<file path="src/rtl/sample_lane_distributor_if.sv">
// Bundle for the sample distributor's streaming signals: one input word stream
// plus NUM_LANES output lane streams.
//
// Handshake: every stream uses valid/ready. A word moves on a rising edge
// where both valid and ready are high. A source keeps valid and data steady
// until the word is taken. Ready may depend on valid in the same cycle.
interface sample_lane_distributor_if #(
  parameter int NUM_LANES   = 4,
  parameter int SAMPLE_BITS = 48
);
  logic [SAMPLE_BITS-1:0]           in_data;
  logic                             in_valid;
  logic                             in_ready;
  logic [NUM_LANES*SAMPLE_BITS-1:0] lane_data;
  logic [NUM_LANES-1:0]             lane_valid;
  logic [NUM_LANES-1:0]             lane_ready;

  // Source/consumer side (drives input words, accepts lane words)
  modport master (
    output in_data, in_valid, lane_ready,
    input  in_ready, lane_data, lane_valid
  );

  // Distributor side
  modport slave (
    input  in_data, in_valid, lane_ready,
    output in_ready, lane_data, lane_valid
  );
endinterface

</file>
<file path="src/rtl/sample_lane_distributor.sv">
// Round-robin distributor that spreads input sample words across the active
// lanes. Each lane has a first-word-fall-through FIFO. The active lane count
// is re-latched only at frame boundaries, so a frame is never split between
// two lane counts.
module sample_lane_distributor #(
  parameter int NUM_LANES   = 4,
  parameter int SAMPLE_BITS = 48,
  parameter int FIFO_DEPTH  = 4
) (
  input  logic                           sample_clk,
  input  logic                           reset_n,
  sample_lane_distributor_if.slave       bus,
  input  logic [$clog2(NUM_LANES+1)-1:0] active_lanes,
  input  logic                           restart,
  output logic [$clog2(NUM_LANES)-1:0]   lane_index,
  output logic [15:0]                    frame_count,
  output logic [NUM_LANES-1:0]           overflow_lane
);
  localparam int LW = $clog2(NUM_LANES);
  localparam int AW = $clog2(NUM_LANES + 1);
  localparam int PW = $clog2(FIFO_DEPTH);
  localparam int CW = PW + 1;

  logic [SAMPLE_BITS-1:0] r_mem   [NUM_LANES][FIFO_DEPTH];
  logic [PW-1:0]          r_wptr  [NUM_LANES];
  logic [PW-1:0]          r_rptr  [NUM_LANES];
  logic [CW-1:0]          r_count [NUM_LANES];
  logic [LW-1:0]          r_lane_index;
  logic [AW-1:0]          r_n_act;
  logic [15:0]            r_frame_count;
  logic [NUM_LANES-1:0]   r_overflow;

  logic [AW-1:0]          w_n_req;
  logic [NUM_LANES-1:0]   w_full;
  logic [NUM_LANES-1:0]   w_empty;
  logic [NUM_LANES-1:0]   w_pop;
  logic [NUM_LANES-1:0]   w_push;
  logic [LW-1:0]          w_last_idx;
  logic                   w_in_ready;
  logic                   w_accept;
  logic                   w_wrap;

  // Clamp the requested lane count into 1..NUM_LANES
  always_comb begin
    w_n_req = active_lanes;
    if (active_lanes == '0) begin
      w_n_req = AW'(1);
    end else if (active_lanes > AW'(NUM_LANES)) begin
      w_n_req = AW'(NUM_LANES);
    end
  end

  // Per-lane FIFO status and push/pop strobes
  always_comb begin
    w_full  = '0;
    w_empty = '0;
    w_pop   = '0;
    w_push  = '0;
    for (int k = 0; k < NUM_LANES; k++) begin
      w_full[k]  = (r_count[k] == CW'(FIFO_DEPTH));
      w_empty[k] = (r_count[k] == '0);
      w_pop[k]   = !w_empty[k] && bus.lane_ready[k];
      w_push[k]  = w_accept && (r_lane_index == LW'(k));
    end
  end

  // A full target lane blocks input even if it pops this cycle (no bypass)
  assign w_in_ready   = !w_full[r_lane_index] && !restart && reset_n;
  assign w_accept     = bus.in_valid && w_in_ready;
  assign w_last_idx   = LW'(r_n_act - AW'(1));
  assign w_wrap       = w_accept && (r_lane_index == w_last_idx);

  assign bus.in_ready   = w_in_ready;
  assign bus.lane_valid = ~w_empty;
  assign lane_index     = r_lane_index;
  assign frame_count    = r_frame_count;
  assign overflow_lane  = r_overflow;

  // Present each lane's head word; empty lanes read as zero
  always_comb begin
    bus.lane_data = '0;
    for (int k = 0; k < NUM_LANES; k++) begin
      if (!w_empty[k]) begin
        bus.lane_data[k*SAMPLE_BITS +: SAMPLE_BITS] = r_mem[k][r_rptr[k]];
      end
    end
  end

  // Round-robin lane pointer, frame counter, lane-count latch, overflow flags
  always_ff @(posedge sample_clk) begin
    if (!reset_n || restart) begin
      r_lane_index  <= '0;
      r_frame_count <= '0;
      r_overflow    <= '0;
      r_n_act       <= w_n_req;
    end else begin
      if (w_accept) begin
        if (w_wrap) begin
          r_lane_index  <= '0;
          r_frame_count <= r_frame_count + 16'd1;
          r_n_act       <= w_n_req;
        end else begin
          r_lane_index <= r_lane_index + LW'(1);
        end
      end
      if (bus.in_valid && !w_in_ready) begin
        r_overflow[r_lane_index] <= 1'b1;
      end
    end
  end

  // FIFO pointers and occupancy; push and pop together leave occupancy alone
  always_ff @(posedge sample_clk) begin
    if (!reset_n || restart) begin
      for (int k = 0; k < NUM_LANES; k++) begin
        r_wptr[k]  <= '0;
        r_rptr[k]  <= '0;
        r_count[k] <= '0;
      end
    end else begin
      for (int k = 0; k < NUM_LANES; k++) begin
        if (w_push[k]) r_wptr[k] <= r_wptr[k] + PW'(1);
        if (w_pop[k])  r_rptr[k] <= r_rptr[k] + PW'(1);
        case ({w_push[k], w_pop[k]})
          2'b10:   r_count[k] <= r_count[k] + CW'(1);
          2'b01:   r_count[k] <= r_count[k] - CW'(1);
          default: r_count[k] <= r_count[k];
        endcase
      end
    end
  end

  // Word storage; contents need no reset because occupancy gates visibility
  always_ff @(posedge sample_clk) begin
    if (w_accept) begin
      r_mem[r_lane_index][r_wptr[r_lane_index]] <= bus.in_data;
    end
  end
endmodule

</file>
<file path="src/flat_wrapper.sv">
// flat-port wrapper written by rule: the top's interface ports become plain ports
module sample_lane_distributor_flat 
#(
  parameter int NUM_LANES   = 4,
  parameter int SAMPLE_BITS = 48,
  parameter int FIFO_DEPTH  = 4
)
  (sample_clk, reset_n, active_lanes, restart, lane_index, frame_count, overflow_lane, bus_in_data, bus_in_valid, bus_lane_ready, bus_in_ready, bus_lane_data, bus_lane_valid);
  sample_lane_distributor_if #(.NUM_LANES(NUM_LANES), .SAMPLE_BITS(SAMPLE_BITS)) bus_i ();
  input  logic sample_clk;
  input  logic reset_n;
  input  logic [$clog2(NUM_LANES+1)-1:0] active_lanes;
  input  logic restart;
  output logic [$clog2(NUM_LANES)-1:0] lane_index;
  output logic [15:0] frame_count;
  output logic [NUM_LANES-1:0] overflow_lane;
  input wire logic [$bits(bus_i.in_data)-1:0] bus_in_data;
  input wire logic [$bits(bus_i.in_valid)-1:0] bus_in_valid;
  input wire logic [$bits(bus_i.lane_ready)-1:0] bus_lane_ready;
  output wire logic [$bits(bus_i.in_ready)-1:0] bus_in_ready;
  output wire logic [$bits(bus_i.lane_data)-1:0] bus_lane_data;
  output wire logic [$bits(bus_i.lane_valid)-1:0] bus_lane_valid;
  assign bus_i.in_data = bus_in_data;
  assign bus_i.in_valid = bus_in_valid;
  assign bus_i.lane_ready = bus_lane_ready;
  assign bus_in_ready = bus_i.in_ready;
  assign bus_lane_data = bus_i.lane_data;
  assign bus_lane_valid = bus_i.lane_valid;
  sample_lane_distributor #(.NUM_LANES(NUM_LANES), .SAMPLE_BITS(SAMPLE_BITS), .FIFO_DEPTH(FIFO_DEPTH)) u_core (.sample_clk(sample_clk), .reset_n(reset_n), .bus(bus_i), .active_lanes(active_lanes), .restart(restart), .lane_index(lane_index), .frame_count(frame_count), .overflow_lane(overflow_lane));
endmodule
</file>
<file path="config.mk">
export PLATFORM = ihp-sg13g2
export DESIGN_NAME = sample_lane_distributor_flat
export DESIGN_NICKNAME = d
export VERILOG_FILES = /design/src/rtl/sample_lane_distributor_if.sv /design/src/rtl/sample_lane_distributor.sv /design/src/flat_wrapper.sv
export SDC_FILE = /design/constraint.sdc
export NUM_CORES = 1
export LEC_CHECK = 0
export BUFFER_PORTS_ARGS = -buffer_cell sg13g2_buf_2
export CAP_MARGIN = 40
export CELL_PAD_IN_SITES_DETAIL_PLACEMENT = 0
export CELL_PAD_IN_SITES_GLOBAL_PLACEMENT = 1
export CORE_MARGIN = 18
export CORE_UTILIZATION = 55
export DETAILED_ROUTE_END_ITERATION = 8
export PLACE_DENSITY_LB_ADDON = 0.1
export SLEW_MARGIN = 30
export SYNTH_ARGS = -nofsm -noshare
export SYNTH_HDL_FRONTEND = slang
export SYNTH_SLANG_ARGS = --single-unit
export TNS_END_PERCENT = 100
</file>
<file path="constraint.sdc">
create_clock -name sample_clk -period 2.3 [get_ports sample_clk]
set_input_delay 0.23 -clock sample_clk [delete_from_list [all_inputs] [get_ports sample_clk]]
set_output_delay 0.23 -clock sample_clk [all_outputs]
set_load 0.01 [all_outputs]
</file>
==> results.sh, run 1 <==
export IMPL_status="complete, but fails checks"
export IMPL_violations="fanout limit"
export IMPL_yosysWarnings=1
export IMPL_synth_area_um2=70100
export IMPL_cts_tree="built"
export IMPL_syn2layout_area_growth_pct=19.0
export IMPL_crit_top_cell="buf_2"
export IMPL_yosys_area_share_simple_pct=4.97
export IMPL_reg2reg_from="u_core.lane_index[1]$_SDFFE_PP0P_"
export IMPL_cts_sinks=822
export IMPL_p_comb_share_pct=3.4
export IMPL_synth_cell_types=35
export IMPL_ys_ff_latch=822
export IMPL_cpMaxStageDelayCell="nand2_2"
export IMPL_die_y_um=393
export IMPL_port_buffers=277
export IMPL_start_kind="flip-flop"
export IMPL_multiInputGateArea_um2=25800
export IMPL_cts_buffer_depth=3
export IMPL_finalWeightedCongestion=0.502
export IMPL_dr_total_vias=22475
export IMPL_nNetsFinal=3889
export IMPL_syn_area_per_cell_um2=27.3
export IMPL_path_max_fanout=8
export IMPL_worst_path_buf_inv=3
export IMPL_core_area_um2=127000
export IMPL_io_pins=278
export IMPL_min_period_ps=2090
export IMPL_rows=94
export IMPL_path_delay_family="simple AND/OR/NAND/NOR gates"
export IMPL_min_to="u_core.r_mem[0][58]$_DFFE_PP_"
export IMPL_fin_skew_ps=11.6
export IMPL_first_pass_iters=5
export IMPL_hold_depth=2
export IMPL_synth_flop_cell="dfrbpq_1"
export IMPL_drive_gt1_share_pct=13.3
export IMPL_drv_slew=0
export IMPL_relSlewSlack_pct=77.7
export IMPL_ir_worst_vdd_v=0.00798
export IMPL_p_sw_share_pct=14.5
export IMPL_synth_area_leaders="dfrbpq_1, mux2_1, mux4_1, buf_1, and2_1"
export IMPL_n_antenna_cell=0
export IMPL_hold_class="in2reg"
export IMPL_netlist_area_leader_share_pct=57.5
export IMPL_routedWlPerCell_um=34.9
export IMPL_placed_area_um2=77500
export IMPL_start_util_pct=55.3
export IMPL_synth_xor_area_share_pct=0.414
export IMPL_hold_viol=0
export IMPL_die_w_um=393
export IMPL_worstHoldStart="bus_in_data[10]"
export IMPL_drt_drc_violations_left=0
export IMPL_fill_cells=5590
export IMPL_p_int_uw=28900
export IMPL_grtUsagemetal4_pct=0.0353
export IMPL_grt_pass1_wl_um=200000
export IMPL_min_period_over_period_pct=90.9
export IMPL_place_hpwl_um=103000
export IMPL_synth_most_common_cell="dfrbpq_1"
export IMPL_gr_usage_metal3_pct=18.4
export IMPL_worst_pin_slew_ps=558
export IMPL_htree_num_levels=4
export IMPL_synth_cells=2566
export IMPL_power_net_switching_uw=4910
export IMPL_criticalPathCategory="reg2reg"
export IMPL_max_clock_freq_ghz=0.478
export IMPL_leakage_uw=3.31
export IMPL_crit_chain="buf_1 -> nand2b_1 -> nor3_1 -> or4_1 -> nor2_2 -> nand2_2 -> buf_2 -> buf_2 -> mux2_1"
export IMPL_ant_nets=0
export IMPL_rr_worst_depth=9
export IMPL_synthMuxAreaShare_pct=30.8
export IMPL_taps=0
export IMPL_p_clk_share_pct=36.5
export IMPL_yosysSeqAreaShare_pct=57.5
export IMPL_timing_setup_tns_ps=0
export IMPL_path_clk_slew_ps=30
export IMPL_cts_resized=0
export IMPL_setup_viol=0
export IMPL_arrival_ps=2320
export IMPL_p_total_uw=33800
export IMPL_antenna_found_initial=0
export IMPL_cts_made_buffers=120
export IMPL_synth_comb_area_leader="multiplexers"
export IMPL_drv_fanout=1
export IMPL_drt_iter0_drc=1073
export IMPL_grt_setup_unrepaired="false"
export IMPL_worstPathRequired_ps=2530
export IMPL_drt_total_wl_um=134000
export IMPL_seq_area_um2=40300
export IMPL_grt_use_metal2_pct=27.0
export IMPL_r2r_end="u_core.r_mem[1][105]$_DFFE_PP_"
export IMPL_synth_top_area_cell="dfrbpq_1"
export IMPL_grt_max_degree=17
export IMPL_viasPerCell=5.86
export IMPL_ys_top_cells_by_count="dfrbpq_1, mux2_1, mux4_1"
export IMPL_p_per_area_nw_per_um2=405
export IMPL_critPathMaxStageDelay_ps=360
export IMPL_clk_latency_ps=350
export IMPL_dieArea_um2=154000
export IMPL_groute_usage_overall_pct=11.2
export IMPL_top_usage_layer="Metal2"
export IMPL_hold_buffers=0
export IMPL_cts_setup_buffers=0
export IMPL_fin_area_um2=83400
export IMPL_maxCapViolations=0
export IMPL_crit_path_end_kind="flip-flop"
export IMPL_grt_pass1_vias=25111
export IMPL_seqPwrFrac_pct=60.1
export IMPL_cts_root_buf="buf_16"
export IMPL_ff2ff_setup_slack_ps=210
export IMPL_grt_overflow_total=0
export IMPL_synth_compound_area_share_pct=0.658
power by group through the flow:
stage	logic, µW	registers [µW]	clock network, µW
final	1160	20300	12300
after detailed placement	1130	20500	0
after global routing	1270	20300	12900
after CTS	1140	20300	12400
after global placement	1110	20400	0
after floorplan	899	20400	0
through the flow:
| step | hold slack, ps | instances | utilization (%) | worst slack, ps |
|---|---|---|---|---|
| CTS | 22.6 | 3838 | 65.8 | 171 |
| detailed placement | 291 | 3708 | 61.2 | 233 |
| global placement | 285 | 3708 | 61.2 | 301 |
| global route | 17.1 | 3838 | 65.8 | 45.2 |
| floorplan | 259 | 3387 | - | 756 |
| finish | 91.8 | 3838 | 65.8 | 209 |
worst max path at each step:
| stage | start | end | slack (ps) | cells past startpoint |
|---|---|---|---|---|
| after global placement | u_core.lane_index[1]$_SDFFE_PP0P_ | u_core.r_mem[1][107]$_DFFE_PP_ | 300 | 9 |
| after floorplan | u_core.lane_index[1]$_SDFFE_PP0P_ | u_core.r_mem[1][123]$_DFFE_PP_ | 760 | 13 |
| final | u_core.lane_index[1]$_SDFFE_PP0P_ | u_core.r_mem[1][105]$_DFFE_PP_ | 210 | 9 |
| after detailed placement | u_core.lane_index[1]$_SDFFE_PP0P_ | u_core.r_mem[2][170]$_DFFE_PP_ | 230 | 10 |
| after global routing | u_core.lane_index[1]$_SDFFE_PP0P_ | u_core.r_mem[3][55]$_DFFE_PP_ | 50 | 10 |
| after CTS | u_core.r_count[0][9]$_DFFE_PP_ | bus_lane_data[172] | 170 | 5 |
per-layer routing:
metal / vias up / part of all wire, % / wire length [µm]
Metal3: 196 / 45 / 60300
Metal2: 10530 / 54 / 72200
Metal5: - / 0.0022 / 3
Metal4: 2 / 0.95 / 1270
Metal1: 11747 / - / -
cell families after synthesis:
kind of cell           count (synthesis)
multiplexers                         975
flip-flops                           822
AND/OR/NAND/NOR                      378
buffers and inverters                322
AO/OA/AOI/OAI                         48
XOR/XNOR                              20
other                                  1
flip-flops by register name, indices dropped and copies added, names as in the netlist, named ones only:
register              cells
u_core.r_mem            768
u_core.frame_count       16
u_core.r_count           12
u_core.r_rptr             8
u_core.r_wptr             8
u_core.overflow_lane      4
u_core.lane_index         2
u_core.r_n_act            2
placed cells by master, fill, tap and decap left out, types with 5 or more instances in the layout:
cell,count
inv_1,13
nand2_1,28
a21oi_1,24
buf_4,24
nand3_1,21
nor2_2,6
xnor2_1,11
o21ai_1,18
nand2_2,10
or3_1,5
nand4_1,6
nor2b_1,102
and2_1,105
mux2_1,781
xor2_1,9
nor3_1,10
buf_1,268
nand2b_1,7
tiehi,822
buf_2,334
and4_1,8
nor4_1,11
buf_16,129
mux4_1,194
nor2_1,43
dfrbpq_1,822
cell type report:
type / instances / area share, %
tie: 822 / 7.15
timing repair buffer: 630 / 6.50
inverter: 13 / 0.0849
clock buffer: 129 / 7.02
clock inverter: 1 / 0.00870
sequential: 822 / 48.3
multi-input combinational: 1421 / 30.9
Power figures use the tool's default switching activity.
==> inputs of run 2 (changes only) <==
CORE_MARGIN = 35   (was 18)
==> run 2 against run 1 <==
Against the previous run:
- the run still ends with fanout limit unresolved
- maximum frequency up 3.9%
- register-to-register slack better by 90 ps
- global-route usage down 1.4 points
- die area up 18%
- worst hold slack worse by 13 ps
- largest power group unchanged
==> results.sh, run 2 (synthesis gave the netlist of run 1 again) <==
export IMPL_routedWlPerCell_um=36.3
export IMPL_cts_made_buffers=120
export IMPL_p_per_area_nw_per_um2=405
export IMPL_rr_worst_depth=10
export IMPL_hold_buffers=0
export IMPL_rows=93
export IMPL_drt_drc_violations_left=0
export IMPL_criticalPathCategory="reg2out"
export IMPL_crit_chain="buf_1 -> mux4_1 -> and2_1 -> buf_2"
export IMPL_ant_nets=0
export IMPL_worst_slack_ps=287
export IMPL_critPathMaxStageDelay_ps=470
export IMPL_worst_pin_slew_ps=492
export IMPL_port_buffers=277
export IMPL_crit_path_end_kind="output port"
export IMPL_start_util_pct=55.9
export IMPL_final_cell_mix="dfrbpq_1, tiehi, mux2_1, buf_2, buf_1"
export IMPL_hold_depth=2
export IMPL_die_y_um=427
export IMPL_place_hpwl_um=109000
export IMPL_finalWeightedCongestion=0.508
export IMPL_io_pins=278
export IMPL_htree_num_levels=4
export IMPL_min_period_over_period_pct=87.5
export IMPL_taps=0
export IMPL_relSlewSlack_pct=80.4
export IMPL_groute_usage_overall_pct=9.72
export IMPL_cts_root_buf="buf_16"
export IMPL_reg2reg_from="u_core.lane_index[0]$_SDFFE_PP0P_"
export IMPL_timing_setup_tns_ps=0
export IMPL_place_ws_ps=313
export IMPL_drv_slew=0
export IMPL_min_period_ps=2010
export IMPL_largest_register_ffs=768
export IMPL_cts_buffer_depth=3
export IMPL_violations="fanout limit"
export IMPL_drv_fanout=1
export IMPL_cpMaxStageDelayCell="buf_1"
export IMPL_path_max_fanout=8
export IMPL_nNetsFinal=3897
export IMPL_whs_ps=79.0
export IMPL_grt_overflow_total=0
export IMPL_worstHoldStart="bus_in_data[10]"
export IMPL_clk_latency_ps=360
export IMPL_n_antenna_cell=0
export IMPL_fin_area_um2=83500
export IMPL_antenna_found_initial=0
export IMPL_status="complete, but fails checks"
export IMPL_post_route_util_pct=66.6
export IMPL_dr_total_vias=22312
export IMPL_grt_setup_unrepaired="false"
export IMPL_drt_total_wl_um=139000
export IMPL_grt_pass1_vias=24895
export IMPL_hold_class="in2reg"
export IMPL_syn2layout_area_growth_pct=19.2
export IMPL_start_kind="flip-flop"
export IMPL_leakage_uw=3.23
export IMPL_arrival_ps=1780
export IMPL_grt_pass1_wl_um=205000
export IMPL_path_clk_slew_ps=20
export IMPL_ir_worst_vdd_v=0.0107
export IMPL_max_clock_freq_ghz=0.497
export IMPL_cts_resized=0
export IMPL_drt_iter0_drc=907
export IMPL_hold_viol=0
export IMPL_die_w_um=427
export IMPL_ff2ff_setup_slack_ps=300
export IMPL_core_area_um2=125000
export IMPL_grt_max_degree=17
export IMPL_fin_skew_ps=10.2
export IMPL_placed_area_um2=77600
export IMPL_path_delay_family="buffers and inverters"
export IMPL_cts_tree="built"
export IMPL_cts_setup_buffers=0
export IMPL_worstPathRequired_ps=2070
export IMPL_viasPerCell=5.80
export IMPL_r2r_end="u_core.r_mem[3][116]$_DFFE_PP_"
export IMPL_cts_sinks=822
export IMPL_min_to="u_core.r_mem[3][10]$_DFFE_PP_"
export IMPL_worst_path_buf_inv=2
export IMPL_dieArea_um2=182000
export IMPL_maxCapViolations=0
export IMPL_drive_gt1_share_pct=13.1
export IMPL_setup_viol=0
export IMPL_fill_cells=5411
export IMPL_first_pass_iters=4
-- run 2: cell count changes in the layout (fill, tap and decap cells not counted), sizes merged --
| cell | delta |
|---|---|
| buf | +8 |
-- run 2: how the worst max path moves through the flow --
stage                                            startpoint                             end  slack (ps)  cells after the start
after global routing      u_core.r_rptr[0][6]$_SDFFCE_PN0P_              bus_lane_data[147]         120                      5
after floorplan           u_core.lane_index[1]$_SDFFE_PP0P_  u_core.r_mem[1][123]$_DFFE_PP_         760                     13
after global placement    u_core.lane_index[0]$_SDFFE_PP0P_  u_core.r_mem[3][115]$_DFFE_PP_         350                     10
after detailed placement  u_core.lane_index[0]$_SDFFE_PP0P_  u_core.r_mem[3][122]$_DFFE_PP_         310                     10
final                     u_core.r_rptr[0][4]$_SDFFCE_PN0P_              bus_lane_data[123]         290                      4
after CTS                 u_core.r_rptr[0][4]$_SDFFCE_PN0P_              bus_lane_data[123]         180                      4
-- run 2: power by group --
group	switching [µW]	total, µW	internal, µW
combinational	543	1170	629
sequential	196	20300	20100
clock	4230	12400	8130
total	4960	33800	28900
-- run 2: area by class of cell --
cell class | instances | area (µm²) | share of cell area (%)
multi-input cells | 1421 | 25800 | 30.9
flip-flops and latches | 822 | 40300 | 48.2
inverters | 13 | 70.8 | 0.0847
tie cells | 822 | 5970 | 7.14
clock inverters | 1 | 7.26 | 0.00869
repair buffers | 638 | 5540 | 6.64
clock buffers | 129 | 5850 | 7.01
-- run 2: stage by stage --
step | instances | total power (µW)
after global routing | 3846 | 34500
after floorplan | 3387 | 21300
after detailed placement | 3716 | 21600
after CTS | 3846 | 33900
after global placement | 3716 | 21500
final | 3846 | 33800
-- run 2: layer usage --
layer	wire, µm	vias up	global-route usage (%)
Metal1	-	11759	-
Metal3	61700	181	15.8
Metal4	1130	0	0.0248
Metal5	0	-	0
Metal2	76600	10372	23.8
==> inputs of run 3 (changes only) <==
BUFFER_PORTS_ARGS = -buffer_cell sg13g2_buf_1   (was -buffer_cell sg13g2_buf_2)
==> run 3 against run 2 <==
Against the previous run:
- the run still ends with fanout limit unresolved
- routed wire length shrank 1.7%
- maximum frequency shrank 1.5%
- first-iteration DRC count grew 0.77%
- die area is the same
- sequential cell count is the same
- global-route usage shrank 0.13 points
- total power shrank 0.14%
- worst setup slack lost 31 ps
- combinational power is essentially flat
- cell area shrank 0.74%
- non-clock buffer count shrank 6
- worst hold slack gained 9.6 ps
- critical endpoint is now bus_lane_data[17]
==> results.sh, run 3 (synthesis gave the netlist of run 1 again) <==
export IMPL_path_max_fanout=8
export IMPL_viasPerCell=5.81
export IMPL_arrival_ps=1810
export IMPL_r2r_end="u_core.r_mem[2][35]$_DFFE_PP_"
export IMPL_grt_pass1_wl_um=202000
export IMPL_routedWlPerCell_um=35.7
export IMPL_ff2ff_setup_slack_ps=320
export IMPL_cpMaxStageDelayCell="nor3_1"
export IMPL_core_area_um2=125000
export IMPL_critPathMaxStageDelay_ps=560
export IMPL_p_per_area_nw_per_um2=408
export IMPL_fin_area_um2=82900
export IMPL_grt_overflow_total=0
export IMPL_worst_slack_ps=256
export IMPL_power_net_switching_uw=4930
export IMPL_maxCapViolations=0
export IMPL_cts_root_buf="buf_16"
export IMPL_grt_max_degree=17
export IMPL_crit_path_end_kind="output port"
export IMPL_cts_tree="built"
export IMPL_p_sw_share_pct=14.6
export IMPL_grt_setup_unrepaired="false"
export IMPL_die_y_um=427
export IMPL_status="complete, but fails checks"
export IMPL_p_int_uw=28800
export IMPL_place_ws_ps=328
export IMPL_hold_depth=2
export IMPL_start_util_pct=55.9
export IMPL_hold_viol=0
export IMPL_min_period_ps=2040
export IMPL_grt_pass1_vias=25009
export IMPL_reg2reg_from="u_core.lane_index[1]$_SDFFE_PP0P_"
export IMPL_drive_gt1_share_pct=6.04
export IMPL_min_to="u_core.r_mem[0][164]$_DFFE_PP_"
export IMPL_cts_sinks=822
export IMPL_max_clock_freq_ghz=0.489
export IMPL_start_kind="flip-flop"
export IMPL_cts_setup_buffers=0
export IMPL_criticalPathCategory="reg2out"
export IMPL_drt_iter0_drc=914
export IMPL_ir_worst_vdd_v=0.00911
export IMPL_crit_top_cell="buf_1"
export IMPL_taps=0
export IMPL_fill_cells=5488
export IMPL_worst_pin_slew_ps=688
export IMPL_dieArea_um2=182000
export IMPL_timing_setup_tns_ps=0
export IMPL_dp_cells=3710
export IMPL_seqPwrFrac_pct=60.1
export IMPL_port_buffers=277
export IMPL_hold_buffers=0
export IMPL_cts_resized=0
export IMPL_drt_total_wl_um=137000
export IMPL_clk_latency_ps=360
export IMPL_crit_chain="nor3_1 -> buf_4 -> buf_1 -> nor2b_1 -> buf_1"
export IMPL_dr_total_vias=22308
export IMPL_final_cell_mix="dfrbpq_1, tiehi, mux2_1, buf_1, mux4_1"
export IMPL_nNetsFinal=3891
export IMPL_drv_slew=0
export IMPL_hold_class="in2reg"
export IMPL_worstHoldStart="bus_in_data[20]"
export IMPL_worstPathRequired_ps=2070
export IMPL_drv_fanout=1
export IMPL_drt_drc_violations_left=0
export IMPL_fin_skew_ps=8.93
export IMPL_leakage_uw=3.23
export IMPL_min_period_over_period_pct=88.9
export IMPL_finalWeightedCongestion=0.510
export IMPL_largest_register_ffs=768
export IMPL_io_pins=278
export IMPL_first_pass_iters=5
export IMPL_relSlewSlack_pct=72.6
export IMPL_p_comb_share_pct=3.4
export IMPL_placed_area_um2=77000
export IMPL_antenna_found_initial=1
export IMPL_fin_cells=3842
export IMPL_cts_made_buffers=120
export IMPL_groute_usage_overall_pct=9.59
export IMPL_rows=93
export IMPL_path_clk_slew_ps=30
export IMPL_rr_worst_depth=9
export IMPL_p_clk_share_pct=36.5
export IMPL_cts_buffer_depth=3
export IMPL_syn2layout_area_growth_pct=18.3
export IMPL_place_hpwl_um=107000
export IMPL_htree_num_levels=4
export IMPL_ant_nets=0
export IMPL_setup_viol=0
export IMPL_die_w_um=427
export IMPL_violations="fanout limit"
## run 3: cell count changes in the layout (fill, tap and decap cells not counted)
| cell | change |
|---|---|
| buf_1 | +266 |
| buf_2 | -264 |
| buf_8 | -5 |
| buf_4 | -3 |
| antennanp | +2 |
## run 3: worst max path at each step
stage                                      to  slack (ps)  depth (start not counted)                               start
2_1_floorplan  u_core.r_mem[1][123]$_DFFE_PP_         760                         13   u_core.lane_index[1]$_SDFFE_PP0P_
3_3_place_gp    u_core.r_mem[2][29]$_DFFE_PP_         370                          9   u_core.lane_index[1]$_SDFFE_PP0P_
3_5_place_dp    u_core.r_mem[2][34]$_DFFE_PP_         330                          9   u_core.lane_index[1]$_SDFFE_PP0P_
4_1_cts                     bus_lane_data[19]         160                          5  u_core.r_count[0][2]$_SDFFCE_PN0P_
5_1_grt                     bus_lane_data[19]          50                          5  u_core.r_count[0][2]$_SDFFCE_PN0P_
6_report                    bus_lane_data[17]         260                          5  u_core.r_count[0][2]$_SDFFCE_PN0P_
## run 3: cell type report
type / count / area (µm²) / area share (%)
flip-flops and latches: 822 / 40300 / 48.6
inverters: 13 / 70.8 / 0.0854
clock buffers: 129 / 5850 / 7.06
multi-input cells: 1421 / 25800 / 31.1
tie cells: 822 / 5970 / 7.20
diodes: 2 / 10.9 / 0.0131
repair buffers: 632 / 4920 / 5.93
clock inverters: 1 / 7.26 / 0.00876
## run 3: power groups by stage
stage,Combinational (µW),Sequential [µW],Clock (µW)
global route,1270,20300,12900
global placement,1110,20400,0
finish,1160,20300,12300
detailed placement,1130,20400,0
CTS,1140,20300,12400
floorplan,899,20400,0
## run 3: layer usage
| metal | vias to the layer above | global-route usage (%) | routed length [µm] |
|---|---|---|---|
| Metal2 | 10398 | 23.3 | 74700 |
| Metal3 | 157 | 15.6 | 61300 |
| Metal4 | 4 | 0.0971 | 1070 |
| Metal5 | - | 0 | 22 |
| Metal1 | 11749 | - | - |
## run 3: per-stage QoR
step | util [%] | hold slack [ps] | total power (µW)
floorplan | - | 259 | 21300
global placement | 61.4 | 277 | 21500
detailed placement | 61.4 | 276 | 21600
CTS | 66.1 | 8.54 | 33800
global route | 66.1 | 14.9 | 34500
finish | 66.1 | 88.6 | 33800
## run 3: worst max-delay path: cells and delay by family (launching register included)
kind          cells  cell delay (ps)
simple gates      2              630
buf+inv           3              600
flops             1              230
